<file path="config.mk">
export PLATFORM = ihp-sg13g2
export DESIGN_NAME = uart_parity_odd_tx_flat
export DESIGN_NICKNAME = d
export VERILOG_FILES = /design/src/rtl/uart_parity_odd_tx_if.sv /design/src/rtl/uart_parity_odd_tx.sv /design/src/flat_wrapper.sv
export SDC_FILE = /design/constraint.sdc
export NUM_CORES = 1
export LEC_CHECK = 0
export BUFFER_PORTS_ARGS = -buffer_cell sg13g2_buf_2
export CAP_MARGIN = 15
export CORE_MARGIN = 17
export CORE_UTILIZATION = 45
export DETAILED_ROUTE_END_ITERATION = 6
export GPL_TIMING_DRIVEN = 1
export PLACE_DENSITY = 0.73
export SLEW_MARGIN = 5
export SYNTH_ARGS = -nofsm -noshare
export SYNTH_HDL_FRONTEND = slang
export SYNTH_SLANG_ARGS = --single-unit
</file>
<file path="constraint.sdc">
create_clock -name clk -period 1.1 [get_ports clk]
set_input_delay 0.11 -clock clk [delete_from_list [all_inputs] [get_ports clk]]
set_output_delay 0.11 -clock clk [all_outputs]
set_load 0.05 [all_outputs]
</file>
<file path="src/rtl/uart_parity_odd_tx_if.sv">
// Load-side handshake bundle for uart_parity_odd_tx.
//
// Handshake: the transmitter raises `ready` whenever its one-word holding
// buffer is empty. A word is transferred on every rising clock edge at which
// `load && ready` is true; `data_in` is sampled only on that edge. A `load`
// while `ready` is low is simply ignored. The producer may change `data_in`
// freely once the transfer edge has passed.
//
// Signals:
//   data_in [DATA_W] : word to transmit (master -> slave)
//   load             : transfer request  (master -> slave)
//   ready            : holding buffer empty (slave -> master)
interface uart_parity_odd_tx_if #(
  parameter int DATA_W = 8
);
  logic [DATA_W-1:0] data_in;
  logic              load;
  logic              ready;

  modport master (output data_in, output load, input ready);
  modport slave  (input data_in, input load, output ready);
endinterface

</file>
<file path="src/rtl/uart_parity_odd_tx.sv">
// Odd-parity UART-style serializer.
//
// Buffers one word from the load handshake, then shifts out a frame on
// `signal`: start bit (1), DATA_W data bits LSB first, one odd-parity bit,
// then GAP_BITS idle bit periods (line low). Each bit lasts BIT_CYCLES
// clocks. The holding buffer frees up as soon as a word is moved into the
// shifter, so the next word can be queued while a frame is in flight and
// frames run back-to-back separated only by the gap.
//
// Ports:
//   clk         : clock, rising edge
//   reset       : asynchronous, active-low
//   bus         : slave side of the load handshake (data_in, load, ready)
//   signal      : registered serial line, idle 0
//   busy        : high from start bit through last gap cycle
//   frame_done  : one-cycle pulse in the first gap cycle of each frame
//   o_dbg_state : current FSM state (encoding of state_e)
module uart_parity_odd_tx #(
  parameter int DATA_W     = 8,
  parameter int BIT_CYCLES = 1,
  parameter int GAP_BITS   = 1
) (
  input  logic                 clk,
  input  logic                 reset,
  uart_parity_odd_tx_if.slave  bus,
  output logic                 signal,
  output logic                 busy,
  output logic                 frame_done,
  output logic [2:0]           o_dbg_state
);

  localparam int IDX_MAX = (DATA_W > GAP_BITS) ? DATA_W : GAP_BITS;
  localparam int IDX_W   = (IDX_MAX > 1) ? $clog2(IDX_MAX) : 1;
  localparam int CYC_W   = (BIT_CYCLES > 1) ? $clog2(BIT_CYCLES) : 1;

  typedef enum logic [2:0] {
    S_IDLE   = 3'd0,
    S_START  = 3'd1,
    S_DATA   = 3'd2,
    S_PARITY = 3'd3,
    S_GAP    = 3'd4
  } state_e;

  state_e             r_state;
  logic [DATA_W-1:0]  r_hold;
  logic               r_hold_full;
  logic [DATA_W-1:0]  r_shift;
  logic               r_parity;
  logic [CYC_W-1:0]   r_cyc;
  logic [IDX_W-1:0]   r_idx;
  logic               r_signal;
  logic               r_busy;
  logic               r_frame_done;

  state_e             w_state_n;
  logic               w_hold_full_n;
  logic [DATA_W-1:0]  w_shift_n;
  logic               w_parity_n;
  logic [CYC_W-1:0]   w_cyc_n;
  logic [IDX_W-1:0]   w_idx_n;
  logic               w_accept;
  logic               w_pop;
  logic               w_bit_end;
  logic               w_signal_n;

  assign bus.ready   = ~r_hold_full;
  assign w_accept    = bus.load & ~r_hold_full;
  assign w_bit_end   = (r_cyc == CYC_W'(BIT_CYCLES - 1));

  assign signal      = r_signal;
  assign busy        = r_busy;
  assign frame_done  = r_frame_done;
  assign o_dbg_state = r_state;

  // Next-state and next-datapath logic.
  always_comb begin
    w_state_n     = r_state;
    w_shift_n     = r_shift;
    w_parity_n    = r_parity;
    w_cyc_n       = r_cyc;
    w_idx_n       = r_idx;
    w_pop         = 1'b0;

    case (r_state)
      S_IDLE: begin
        if (r_hold_full) w_pop = 1'b1;
      end
      S_START: begin
        if (w_bit_end) begin
          w_cyc_n   = '0;
          w_state_n = S_DATA;
        end else begin
          w_cyc_n = r_cyc + CYC_W'(1);
        end
      end
      S_DATA: begin
        if (w_bit_end) begin
          w_cyc_n   = '0;
          w_shift_n = r_shift >> 1;
          if (r_idx == IDX_W'(DATA_W - 1)) begin
            w_idx_n   = '0;
            w_state_n = S_PARITY;
          end else begin
            w_idx_n = r_idx + IDX_W'(1);
          end
        end else begin
          w_cyc_n = r_cyc + CYC_W'(1);
        end
      end
      S_PARITY: begin
        if (w_bit_end) begin
          w_cyc_n   = '0;
          w_idx_n   = '0;
          w_state_n = S_GAP;
        end else begin
          w_cyc_n = r_cyc + CYC_W'(1);
        end
      end
      S_GAP: begin
        if (w_bit_end) begin
          w_cyc_n = '0;
          if (r_idx == IDX_W'(GAP_BITS - 1)) begin
            w_idx_n = '0;
            // A queued word starts right after the last gap cycle.
            if (r_hold_full) w_pop = 1'b1;
            else             w_state_n = S_IDLE;
          end else begin
            w_idx_n = r_idx + IDX_W'(1);
          end
        end else begin
          w_cyc_n = r_cyc + CYC_W'(1);
        end
      end
      default: w_state_n = S_IDLE;
    endcase

    if (w_pop) begin
      w_shift_n  = r_hold;
      w_parity_n = ~^r_hold;
      w_cyc_n    = '0;
      w_idx_n    = '0;
      w_state_n  = S_START;
    end

    // Pop and accept are mutually exclusive: accept needs the buffer empty,
    // pop needs it full.
    w_hold_full_n = r_hold_full;
    if (w_pop)    w_hold_full_n = 1'b0;
    if (w_accept) w_hold_full_n = 1'b1;

    // Line level is registered from the state being entered, so the start
    // bit appears on the edge that pops the buffer.
    w_signal_n = 1'b0;
    case (w_state_n)
      S_START:  w_signal_n = 1'b1;
      S_DATA:   w_signal_n = w_shift_n[0];
      S_PARITY: w_signal_n = w_parity_n;
      default:  w_signal_n = 1'b0;
    endcase
  end

  always_ff @(posedge clk or negedge reset) begin
    if (!reset) begin
      r_state      <= S_IDLE;
      r_hold       <= '0;
      r_hold_full  <= 1'b0;
      r_shift      <= '0;
      r_parity     <= 1'b0;
      r_cyc        <= '0;
      r_idx        <= '0;
      r_signal     <= 1'b0;
      r_busy       <= 1'b0;
      r_frame_done <= 1'b0;
    end else begin
      r_state      <= w_state_n;
      r_hold_full  <= w_hold_full_n;
      r_shift      <= w_shift_n;
      r_parity     <= w_parity_n;
      r_cyc        <= w_cyc_n;
      r_idx        <= w_idx_n;
      r_signal     <= w_signal_n;
      r_busy       <= (w_state_n != S_IDLE);
      // GAP is only ever entered from PARITY, so this marks its first cycle.
      r_frame_done <= (w_state_n == S_GAP) && (r_state != S_GAP);
      if (w_accept) r_hold <= bus.data_in;
    end
  end

endmodule

</file>
<file path="src/flat_wrapper.sv">
// flat-port wrapper written by rule: the top's interface ports become plain ports
module uart_parity_odd_tx_flat 
#(
  parameter int DATA_W     = 8,
  parameter int BIT_CYCLES = 1,
  parameter int GAP_BITS   = 1
)
  (clk, reset, signal, busy, frame_done, o_dbg_state, bus_data_in, bus_load, bus_ready);
  uart_parity_odd_tx_if #(.DATA_W(DATA_W)) bus_i ();
  input  logic clk;
  input  logic reset;
  output logic signal;
  output logic busy;
  output logic frame_done;
  output logic [2:0] o_dbg_state;
  input wire logic [$bits(bus_i.data_in)-1:0] bus_data_in;
  input wire logic [$bits(bus_i.load)-1:0] bus_load;
  output wire logic [$bits(bus_i.ready)-1:0] bus_ready;
  assign bus_i.data_in = bus_data_in;
  assign bus_i.load = bus_load;
  assign bus_ready = bus_i.ready;
  uart_parity_odd_tx #(.DATA_W(DATA_W), .BIT_CYCLES(BIT_CYCLES), .GAP_BITS(GAP_BITS)) u_core (.clk(clk), .reset(reset), .bus(bus_i), .signal(signal), .busy(busy), .frame_done(frame_done), .o_dbg_state(o_dbg_state));
endmodule
</file>
; ---- Word level (Yosys, flattened, before mapping)
; Cells that the tools add are included.
[word_totals]
reg_bits = 28
out_inout_bits = 7
elab_cells = 71
in_bits = 11
[op_classes]
muxes = 30
n_reduce_logical = 12
n_addsub = 2
eq_ne = 14
n_bitwise = 2
[ops]
columns = operator, n
row1 = 2-to-1 mux 3 bit, 14
row2 = 2-to-1 mux 8 bit, 3
row3 = one-hot mux 3 bit (5 select lines), 1
row4 = == test 3 x 2 -> 1 bit (second input constant), 4
row5 = inequality test 3 bit (second input constant), 4
row6 = == test 3 bit (second input constant), 3
row7 = 2-to-1 mux 1 bit, 9
row8 = one-hot mux 3 bit (3 select lines), 1
row9 = XNOR reduction 8 bit, 1
row10 = == test 3 x 1 -> 1 bit (second input constant), 2
row11 = logical NOT 3 bit, 2
row12 = nonzero test 2 bit, 3
row13 = AND reduction 4 bit, 1
row14 = nonzero test 4 bit, 1
row15 = OR reduction 4 bit, 1
row16 = adder 3 x 1 -> 3 bit (second input constant), 1
row17 = one-hot mux 1 bit (3 select lines), 1
row18 = nonzero test 3 bit, 1
row19 = inequality test 2 bit (second input constant), 1
row20 = one-hot mux 1 bit (2 select lines), 1
row21 = AND reduction 2 bit, 1
row22 = adder 1 bit (second input constant), 1
row23 = bitwise AND 1 bit, 1
row24 = logical AND 1 bit, 1
row25 = NOT 1 bit, 1

; ---- Depth between registers and ports, before layout
; Gate-level depths: netlist (run 1).
[depth]
ltp_word = 7
ltp_mapped = 7
mapped_depth_nobuf = 4

; ---- Worst setup path before layout (run 1)
; No wires, ideal clock.
[synth_path]
kind = register to register
startpoint = register u_core.r_state[1], in the netlist u_core.o_dbg_state[1]
endpoint = register u_core.r_shift[7]
slack_ns = -0.025
t_arrival_ns = 1.002
n_path_buf = 1
setup_time_ns = 0.123
period_less_slack_ns = 1.125
stages_incl_launch_ff = 6
required_time_ns = 0.977
cell_sequence = dfrbpq_1 -> buf_8 -> nor2b_1 -> nand2_1 -> and2_1 -> mux2_2
[synth_via]
elab_chain_len = 4
[synth_lines]
columns = item, line
row1 = from (decl), uart_parity_odd_tx.sv:44  ; state_e r_state;
row2 = from (signal assigned), uart_parity_odd_tx.sv:175  ; r_state <= w_state_n;
row3 = == test 3 bit or logical NOT 3 bit (tied branches), uart_parity_odd_tx.sv:84  ; case (r_state)
row4 = one-hot mux 1 bit (2 select lines), uart_parity_odd_tx.sv:84
row5 = inequality test 2 bit (no line) or nonzero test 2 bit (tied branches), --
row6 = AND reduction 2 bit (no line), --
row7 = to (signal assigned), uart_parity_odd_tx.sv:177  ; r_shift <= w_shift_n;
row8 = to (decl), uart_parity_odd_tx.sv:47  ; logic [DATA_W-1:0] r_shift;
; Several ways; a longest one is shown, not always the timed one.
; A chain may end at the register's enable or synchronous reset.

; ---- Worst setup path in the final report (run 1)
[layout_path]
startpoint = register u_core.r_idx[2]
endpoint = register u_core.r_shift[4]
[layout_via]
elab_chain_len = 6
[layout_lines]
columns = item, line
row1 = from (decl), uart_parity_odd_tx.sv:50  ; logic [IDX_W-1:0] r_idx;
row2 = from (signal assigned), uart_parity_odd_tx.sv:180  ; r_idx <= w_idx_n;
row3 = logical NOT 3 bit *, uart_parity_odd_tx.sv:122  ; if (r_idx == IDX_W'(GAP_BITS - 1)) begin
row4 = 2-to-1 mux 1 bit *, uart_parity_odd_tx.sv:122
row5 = 2-to-1 mux 1 bit *, uart_parity_odd_tx.sv:120  ; if (w_bit_end) begin
row6 = one-hot mux 1 bit (2 select lines) *, uart_parity_odd_tx.sv:84
row7 = inequality test 2 bit (no line) or nonzero test 2 bit (tied branches), --
row8 = AND reduction 2 bit (no line), --
; Mark *: on every way between the ends. The rest lies on a longest branch, timed or not.

==> summary.md, run 1 <==
| Metric | Value |
|---|---|
| Status | `finished clean` |
| Die width | `110 um` |
| DP HPWL | `3150 um` |
| Slowest stage delay, CP | `0.23 ns` |
| Post-synthesis cell type count | `27` |
| CP endpoint kind | `register` |
| Final setup fails | `0` |
| Drc violations | `0` |
| Final Skew | `0.00436 ns` |
| Pwr dens | `1560 nW/um2` |
| Setup TNS | `0 ns` |
| Tap Cells | `0` |
| FF-to-FF setup slack | `0.08 ns` |
| CP cell instances | `or2_1, o21ai_1, and3_2, buf_2, o21ai_1` |
| Period Utilization, post-route | `0.927` |
| Reg2reg start | `u_core.r_idx[2]$_DFFE_PN0P_` |
| Fin Hold WS | `0.102 ns` |
| Antenna violations before repair | `0` |
| DR vias | `about 1,000` |
| Max-Cap Viols | `0` |
| First-pass GRT wire length | `6670 um` |
| Pint | `2.97 mW` |
| Crit start category | `register` |
| Net Sw Power | `1.32 mW` |
| Layout area overhead | `7.19%` |
| Global Route Usage Sum | `0.0490` |
| CTS tree | `done` |
| Data arrival, critical path | `1.09 ns` |
| Ys Warns | `1` |
| Buffers on Ports | `17` |
| DR pass1 iterations | `4` |
| Cell chosen for the clock root | `buf_4` |
| Hold depth | `2` |
| Vias in the first global route | `1,082` |
| R2r endpoint | `u_core.r_shift[4]$_DFFE_PN0P_` |
| Net Sw Frac | `0.308` |
| CP required | `1.17 ns` |
| CP Class | `register to register` |
| Ports | `18` |
| Clock share of power | `0.086` |
| Post-DRT Antenna Nets | `0` |
| Critical path's most frequent cell | `o21ai_1` |
| F_max | `980 MHz` |
| Layout cell share with drive strength beyond 1 | `0.195` |
| Max FO, Critical Path | `8` |
| Syn_nets | `about 150` |
| Drt via density | `6.09` |
| Seq/Total Area, Yosys | `0.514` |
| Max VDD drop | `16,000 uV` |
| Core Box Area | `between 5000 and 6000 um2` |
| Routed wire length | `3960 um` |
| Clk sink count | `27` |
| Post-route insts no fill | `164` |
| Seq cells post-synth | `27` |
| Grt total ovfl | `0` |
| Worst R2R Path Depth | `5` |
| Worst Max-Slew Pin Slew | `0.228 ns` |
| Post-CTS setup buffers | `0` |
| Placed insts | `around 160` |
| Synth Flop Type | `dfrbpq_1` |
| Die height | `110 um` |
| Top cells by area, synth | `dfrbpq_1 (51%), mux2_1 (5.6%), and3_1 (4.9%), o21ai_1 (4.6%), xnor2_1 (4.5%)` |
| Max-fanout violation count | `0` |
| Row count | `19` |
| Number of buffers created by CTS | `5` |
| Die area | `about 12,000 um2` |
| Worst-path clk slew | `0.05 ns` |
| Slew HR | `0.909` |
| Initial core utilization | `0.478` |
| HP Start | `bus_data_in[2]` |
| Worst Hold Path EP | `u_core.r_hold[2]$_DFFE_PN0P_` |
| Crit-path slowest cell | `and3_2` |
| Pleak | `between 150 and 200 nW` |
| Hold Crit Class | `primary input to register` |
| Combinational group share of total power | `0.393` |
| Post-synth top area share | `0.514` |
| GP Congestion | `~0.47` |
| Count leader, synth | `dfrbpq_1` |
| Longest Clk Path Bufs | `2` |
| Hold Fails Final Rpt | `0` |
| Syn avg cell area | `19.1 um2` |
| Worst skew pair latency | `about 0.19 ns` |
| H-tree depth | `2` |
| Post-synth top cells | `dfrbpq_1 (27), nand2_1 (13), o21ai_1 (13)` |
| Period minus WS final | `about 1 ns` |
| Syn Inst Count | `135` |
| DRT iter0 DRCs | `57` |
| Drt wl/cell | `24.1 um` |
| Cell taking the most area after synthesis | `dfrbpq_1` |
| Sequential Power Share | `0.522` |
| # diodes | `0` |
| Fin nets | `176` |
| RSZ-0062 raised after global routing | `no` |
| Area of the mapped netlist | `2570 um2` |
| Pins Over Slew Limit | `0` |
| # hold bufs at CTS | `0` |
| Pin count of the biggest net entering global routing | `9` |
-- final cells by class --
class / instances / area, um2
Fill cell: 313 / 2620
Sequential cell: 27 / 1320
Multi-Input combinational cell: 94 / 1070
Timing Repair Buffer: 31 / 258
Clock buffer: 5 / 72.6
Inverter: 6 / 32.7
Clock inverter: 1 / 5.44
-- placed cells by master (no fill, tap or decap), drive strengths merged, types with 3 or more instances in the layout --
cell type,netlist,routed
a22oi,9,9
nor2b,5,5
o21ai,13,13
nor2,6,6
dfrbpq,27,27
and3,10,10
xnor2,8,8
inv,6,7
nand2,13,13
buf,8,36
or2,3,3
a21o,3,3
nand2b,3,3
mux2,11,11
-- power by group through the flow --
stage,sequential [mW],combinational (mW),clock [mW]
after floorplan,2.30,1.41,0
after global placement,2.24,1.63,0
after detailed placement,2.26,1.69,0
after CTS,2.24,1.69,0.381
after global routing,2.28,1.88,0.416
final,2.24,1.69,0.368
-- state kept, by name (all words and copies together), names as in the netlist --
| name | count |
|---|---|
| u_core.busy | 1 |
| u_core.r_parity | 1 |
| u_core.r_idx | 3 |
| u_core.signal | 1 |
| u_core.o_dbg_state | 3 |
| u_core.r_hold | 8 |
| u_core.r_shift | 8 |
| u_core.frame_done | 1 |
| u_core.r_hold_full | 1 |
-- critical path, delay by kind of cell, from the launching register on --
kind	cells	cell delay (ns)
AND/OR/NAND/NOR	2	0.36
flip-flops	1	0.21
AO/OA/AOI/OAI	2	0.19
buffers and inverters	1	0.15
-- cells by family (layout without fill, tap and decap cells) --
logic type | count (synthesis) | count (layout) | synth area share
buffers and inverters | 14 | 43 | 0.0719
AO/OA/AOI/OAI | 29 | 29 | 0.117
multiplexers | 11 | 11 | 0.0797
XOR/XNOR | 9 | 9 | 0.0508
flip-flops | 27 | 27 | 0.514
AND/OR/NAND/NOR | 45 | 45 | 0.166
-- worst max path at each step --
stage / end / depth (start not counted) / startpoint / slack (ns)
after detailed placement: u_core.r_shift[3]$_DFFE_PN0P_ / 5 / u_core.r_idx[2]$_DFFE_PN0P_ / 0.04
after CTS: u_core.r_shift[4]$_DFFE_PN0P_ / 5 / u_core.r_idx[2]$_DFFE_PN0P_ / 0.04
after global placement: u_core.r_shift[3]$_DFFE_PN0P_ / 5 / u_core.r_idx[2]$_DFFE_PN0P_ / 0.08
after global routing: u_core.r_idx[1]$_DFFE_PN0P_ / 5 / u_core.o_dbg_state[2]$_DFF_PN0_ / 0.002
after floorplan: u_core.signal$_DFF_PN0_ / 5 / u_core.o_dbg_state[0]$_DFF_PN0_ / 0.004
final: u_core.r_shift[4]$_DFFE_PN0P_ / 5 / u_core.r_idx[2]$_DFFE_PN0P_ / 0.08
-- what timing repair did --
action | in CTS | in global routing
hold endpoints to repair | 0 | 0
setup endpoints to repair | 0 | 7
resized for setup | 0 | 1
-- per-stage QoR --
| step | util | total power, mW | setup WS, ns | instance area (um2) |
|---|---|---|---|---|
| 2_1_floorplan | - | 3.71 | 0.00438 | 2570 |
| 3_3_place_gp | 0.498 | 3.87 | 0.0823 | 2680 |
| 3_5_place_dp | 0.498 | 3.95 | 0.0448 | 2680 |
| 4_1_cts | 0.513 | 4.32 | 0.0358 | 2760 |
| 5_1_grt | 0.513 | 4.58 | 0.00210 | 2760 |
| 6_report | 0.513 | 4.29 | 0.0801 | 2760 |
-- routing by layer --
layer	part of all wire	vias to the layer above	routed length, um	track usage
Metal3	0.43	12	1700	0.0758
Metal5	0	-	0	0
Metal4	0.0076	0	30	0
Metal1	-	548	-	-
Metal2	0.56	439	2220	0.127
(Power assumes the default switching activity.)
==> run 2, diff against run 1 <==
==> constraint.sdc (replaced) <==
create_clock -name clk -period 1.1 [get_ports clk]
set_input_delay 0.11 -clock clk [delete_from_list [all_inputs] [get_ports clk]]
set_output_delay 0.11 -clock clk [all_outputs]
set_load 0.1 [all_outputs]
==> summary.md, run 2 (synthesis gave the netlist of run 1 again) <==
| Metric | Value |
|---|---|
| Status | `finished clean` |
| Row count | `19` |
| Reg2reg start | `u_core.r_idx[2]$_DFFE_PN0P_` |
| Crit start category | `register` |
| Grt total ovfl | `0` |
| FF-to-FF setup slack | `0.07 ns` |
| Max VDD drop | `7100 uV` |
| DRT iter0 DRCs | `65` |
| Cell chosen for the clock root | `buf_4` |
| Layout cell share with drive strength beyond 1 | `0.204` |
| Fin Hold WS | `roughly 0.10 ns` |
| Die height | `110 um` |
| DR pass1 iterations | `4` |
| Sequential standard cell area | `~1300 um2` |
| Pleak | `178 nW` |
| Ports | `18` |
| Worst Hold Path EP | `u_core.r_hold[6]$_DFFE_PN0P_` |
| Hold Fails Final Rpt | `0` |
| Top Registers | `u_core.r_hold x8, u_core.r_shift x8` |
| Longest Clk Path Bufs | `2` |
| Pwr dens | `~1600 nW/um2` |
| Pin count of the biggest net entering global routing | `9` |
| Period Utilization, post-route | `0.934` |
| DR vias | `about 1.0k` |
| First-pass GRT wire length | `6490 um` |
| # diodes | `0` |
| Worst-path clk slew | `0.05 ns` |
| Global Route Usage Sum | `0.0483` |
| Buffers on Ports | `17` |
| Setup WS pre-CTS | `0.0302 ns` |
| Die width | `110 um` |
| Most frequent cells in the layout | `dfrbpq_1 (24), buf_2 (17), buf_1 (16), o21ai_1 (13), nand2_1 (13)` |
| Final Worst Setup Slack | `0.0721 ns` |
| Multi-input gate area | `1070 um2` |
| Hold depth | `2` |
| Routed wire length | `3870 um` |
| Total power | `4.53 mW` |
| Hold Crit Class | `primary input to register` |
| CP endpoint kind | `register` |
| Fin nets | `about 180` |
| Worst Max-Slew Pin Slew | `0.242 ns` |
| Worst R2R Path Depth | `4` |
| Data arrival, critical path | `between 1 and 1.5 ns` |
| CTS tree | `done` |
| Vias in the first global route | `1,078` |
| CP Class | `register to register` |
| Pins Over Slew Limit | `0` |
| Finished Cell Area | `around 2800 um2` |
| RSZ-0062 raised after global routing | `no` |
| HP Start | `bus_data_in[6]` |
| Die area | `12,000 um2` |
| Worst skew pair latency | `roughly 0.20 ns` |
| Setup TNS | `0 ns` |
| Final Skew | `0.00626 ns` |
| GP Congestion | `0.474` |
| Antenna violations before repair | `0` |
| Drt via density | `approximately 6.2` |
| Max-Cap Viols | `0` |
| Drt wl/cell | `23.2 um` |
| Tap Cells | `0` |
| Post-placement cell area | `roughly 2700 um2` |
| Drc violations | `0` |
| Layout area overhead | `8.74%` |
| Post-DRT Antenna Nets | `0` |
| R2r endpoint | `u_core.r_parity$_DFF_PN0_` |
| Core Box Area | `5380 um2` |
| Max-fanout violation count | `0` |
| FILL cells | `~290` |
| CP required | `1.18 ns` |
| Most common cell after layout, fill and taps aside | `dfrbpq_1` |
| Final setup fails | `0` |
| Period minus WS final | `1.03 ns` |
| H-tree depth | `2` |
| Initial core utilization | `0.478` |
| F_max | `973 MHz` |
| Slew HR | `0.903` |
| DP HPWL | `3050 um` |
| Number of buffers created by CTS | `5` |
| # hold bufs at CTS | `0` |
| Clk sink count | `27` |
| Max FO, Critical Path | `8` |
## run 2: cell count changes in the layout (fill, tap and decap cells not counted)
| cell | before | now |
|---|---|---|
| buf_1 | 13 | 16 |
| dfrbpq_2 | 1 | 3 |
| buf_8 | 0 | 1 |
| buf_2 | 18 | 17 |
| dfrbpq_1 | 26 | 24 |
## run 2: cell type report
type,instances,share of cell area
Clock inverter,1,0.00195
Sequential cell,27,0.475
Inverter,6,0.0117
Clock buffer,6,0.0285
Multi-Input combinational cell,94,0.381
Timing Repair Buffer,33,0.102
## run 2: worst max-delay path by stage
| stage | start | endpoint | slack (ns) |
|---|---|---|---|
| after floorplan | u_core.o_dbg_state[1]$_DFF_PN0_ | u_core.r_shift[7]$_DFFE_PN0P_ | -0.009 |
| after global placement | u_core.r_idx[2]$_DFFE_PN0P_ | u_core.r_shift[3]$_DFFE_PN0P_ | 0.08 |
| after detailed placement | u_core.r_idx[2]$_DFFE_PN0P_ | u_core.r_shift[5]$_DFFE_PN0P_ | 0.03 |
| after CTS | u_core.r_idx[2]$_DFFE_PN0P_ | u_core.r_shift[5]$_DFFE_PN0P_ | 0.02 |
| after global routing | u_core.r_idx[2]$_DFFE_PN0P_ | u_core.r_shift[0]$_DFF_PN0_ | 0.007 |
| final | u_core.r_idx[2]$_DFFE_PN0P_ | u_core.r_parity$_DFF_PN0_ | 0.07 |
## run 2: through the flow
stage	util	instances
final	0.520	167
after global routing	0.520	167
after floorplan	-	135
after CTS	0.516	166
after detailed placement	0.500	159
after global placement	0.500	159
## run 2: layer usage
| layer | vias to the layer above | routed length (um) | GRT usage |
|---|---|---|---|
| Metal4 | 0 | 158 | 0 |
| Metal5 | - | 0 | 0 |
| Metal2 | 446 | 2050 | 0.127 |
| Metal1 | 554 | - | - |
| Metal3 | 36 | 1660 | 0.0731 |
## run 2: worst max-delay path: stages (launching register included)
cell and delay (ns):
dfrbpq_1 0.21, or2_1 0.14, o21ai_1 0.12, and3_2 0.24, mux2_2 0.20
## run 2: power breakdown
| part | total, mW | switching (mW) | internal [mW] |
|---|---|---|---|
| Clock | 0.382 | 0.201 | 0.181 |
| Sequential | 2.22 | 0.218 | 2.00 |
| Combinational | 1.93 | 1.08 | 0.847 |
## run 2: repair_timing
| action | CTS | global route |
|---|---|---|
| setup buffers | 0 | 1 |
| resized for setup | 0 | 3 |
| endpoints found under the setup margin | 0 | 10 |
==> run 3, diff against run 2 <==
--- a/config.mk
+++ b/config.mk
@@ -8,10 +8,11 @@
 export BUFFER_PORTS_ARGS = -buffer_cell sg13g2_buf_2
 export CAP_MARGIN = 15
 export CORE_MARGIN = 17
-export CORE_UTILIZATION = 45
+export CORE_UTILIZATION = 50
 export DETAILED_ROUTE_END_ITERATION = 6
 export GPL_TIMING_DRIVEN = 1
-export PLACE_DENSITY = 0.73
+export PLACE_DENSITY = 0.79
+export SKIP_CTS_REPAIR_TIMING = 1
 export SLEW_MARGIN = 5
 export SYNTH_ARGS = -nofsm -noshare
 export SYNTH_HDL_FRONTEND = slang
==> summary.md, run 3 (synthesis gave the netlist of run 1 again) <==
| Metric | Value |
|---|---|
| Drc violations | `0` |
| DP HPWL | `3090 um` |
| Layout area overhead | `8.67%` |
| Die width | `106 um` |
| Drt wl/cell | `23.3 um` |
| Hold Fails Final Rpt | `0` |
| Final Core Density | `0.578` |
| Max VDD drop | `12,300 uV` |
| Vias in the first global route | `approximately 1.1k` |
| R2r endpoint | `u_core.r_shift[5]$_DFFE_PN0P_` |
| F_max | `slightly below 1000 MHz` |
| Status | `finished clean` |
| Final setup fails | `0` |
| Antenna violations before repair | `0` |
| Placed insts | `161` |
| Slew HR | `0.910` |
| Die area | `around 11,000 um2` |
| Clock share of power | `0.086` |
| Crit path launch | `u_core.r_idx[2]$_DFFE_PN0P_` |
| CTS tree | `done` |
| Clk sink count | `27` |
| Max-Cap Viols | `0` |
| Reg2reg start | `u_core.r_idx[2]$_DFFE_PN0P_` |
| Worst R2R Path Depth | `5` |
| Data arrival, critical path | `1.10 ns` |
| Layout cell share with drive strength beyond 1 | `0.195` |
| CP endpoint kind | `register` |
| Metal3 WL | `1630 um` |
| Top Registers | `u_core.r_hold x8, u_core.r_shift x8` |
| RSZ-0062 raised after global routing | `no` |
| Worst-path clk slew | `0.05 ns` |
| Critical Path Sink | `u_core.r_shift[5]$_DFFE_PN0P_` |
| Number of buffers created by CTS | `5` |
| Drt via density | `6.15` |
| H-tree depth | `2` |
| Most common cell after layout, fill and taps aside | `dfrbpq_1` |
| Fin Hold WS | `0.101 ns` |
| Max FO, Critical Path | `6` |
| Metal2 Wirelength | `between 2000 and 2500 um` |
| DRT iter0 DRCs | `104` |
| Combinational group share of total power | `0.422` |
| Crit start category | `register` |
| Die height | `about 110 um` |
| Period Utilization, post-route | `0.932` |
| First-pass GRT wire length | `6550 um` |
| Row count | `18` |
| Pins Over Slew Limit | `0` |
| Finished Cell Area | `2800 um2` |
| Net Sw Frac | `0.335` |
| Post-DRT Antenna Nets | `0` |
| Routed wl Metal4 | `between 60 and 70 um` |
| Worst skew pair latency | `0.19 ns` |
| GP Congestion | `roughly 0.47` |
| Tap Cells | `0` |
| # diodes | `0` |
| Net Sw Power | `roughly 1.5 mW` |
| DR pass1 iterations | `4` |
| Max-fanout violation count | `0` |
| Pint | `3.01 mW` |
| FF-to-FF setup slack | `0.07 ns` |
| Setup TNS | `0 ns` |
| Pleak | `about 140 nW` |
| Pin count of the biggest net entering global routing | `9` |
| Initial core utilization | `0.532` |
| Post-placement cell area | `~2700 um2` |
| Grt total ovfl | `0` |
| Sequential Power Share | `0.492` |
| Setup WS pre-CTS | `approximately 0.08 ns` |
| Hold Crit Class | `primary input to register` |
| Period minus WS final | `1.03 ns` |
| Most frequent cells in the layout | `dfrbpq_1 (24), buf_1 (19), buf_2 (17), o21ai_1 (13), nand2_1 (13)` |
| Final Skew | `between 0.001 and 0.0015 ns` |
| CP required | `1.18 ns` |
| CP Class | `register to register` |
| Final Worst Setup Slack | `~0.075 ns` |
| Pwr dens | `1620 nW/um2` |
| Ports | `18` |
| Fin nets | `between 150 and 200` |
| Buffers on Ports | `17` |
| Longest Clk Path Bufs | `2` |
| Worst Max-Slew Pin Slew | `0.225 ns` |
| DR vias | `1,039` |
| Global Route Usage Sum | `0.0542` |
| Routed wire length | `between 3000 and 4000 um` |
| Core Box Area | `4830 um2` |
| Post-route insts no fill | `169` |
| Cell chosen for the clock root | `buf_4` |
| Total power | `4.53 mW` |
==> run 3: cell types whose count changed in the layout (fill, tap and decap cells not counted), sizes merged <==
cell / before / now
buf: 39 / 41
==> run 3: area by class of cell <==
class,count,area [um2]
clock buffer,7,87.1
clock inverter,1,5.44
fill,270,2040
inverter,6,32.7
multi-input combinational,94,1070
sequential,27,1330
timing repair buffer,34,278
==> run 3: power groups by stage <==
stage / clock network (mW) / registers, mW / logic (mW)
6_report: 0.391 / 2.23 / 1.91
3_5_place_dp: 0 / 2.25 / 1.89
4_1_cts: 0.404 / 2.23 / 1.90
2_1_floorplan: 0 / 2.46 / 1.45
3_3_place_gp: 0 / 2.23 / 1.84
5_1_grt: 0.447 / 2.26 / 2.09
==> run 3: critical path, cell delays in order, from the launching register on <==
cell	delay [ns]
dfrbpq_1	0.21
or2_1	0.13
o21ai_1	0.11
and3_2	0.21
buf_1	0.16
o21ai_1	0.09
==> run 3: how the worst min path moves through the flow <==
stage | start | endpoint | slack, ns | cells after the start
floorplan | reset | u_core.busy$_DFF_PN0_ | 0.21 | 0
global placement | u_core.r_shift[2]$_DFFE_PN0P_ | u_core.r_shift[2]$_DFFE_PN0P_ | 0.28 | 2
detailed placement | u_core.r_shift[1]$_DFFE_PN0P_ | u_core.r_shift[1]$_DFFE_PN0P_ | 0.29 | 2
CTS | bus_data_in[2] | u_core.r_hold[2]$_DFFE_PN0P_ | 0.09 | 2
global route | bus_data_in[3] | u_core.r_hold[3]$_DFFE_PN0P_ | 0.08 | 2
finish | bus_data_in[2] | u_core.r_hold[2]$_DFFE_PN0P_ | 0.10 | 2
==> run 3: per-layer routing <==
metal,share of wire,vias up,GRT usage
Metal1,-,557,-
Metal2,0.57,464,0.147
Metal3,0.41,18,0.0785
Metal4,0.016,0,0
Metal5,0,-,0
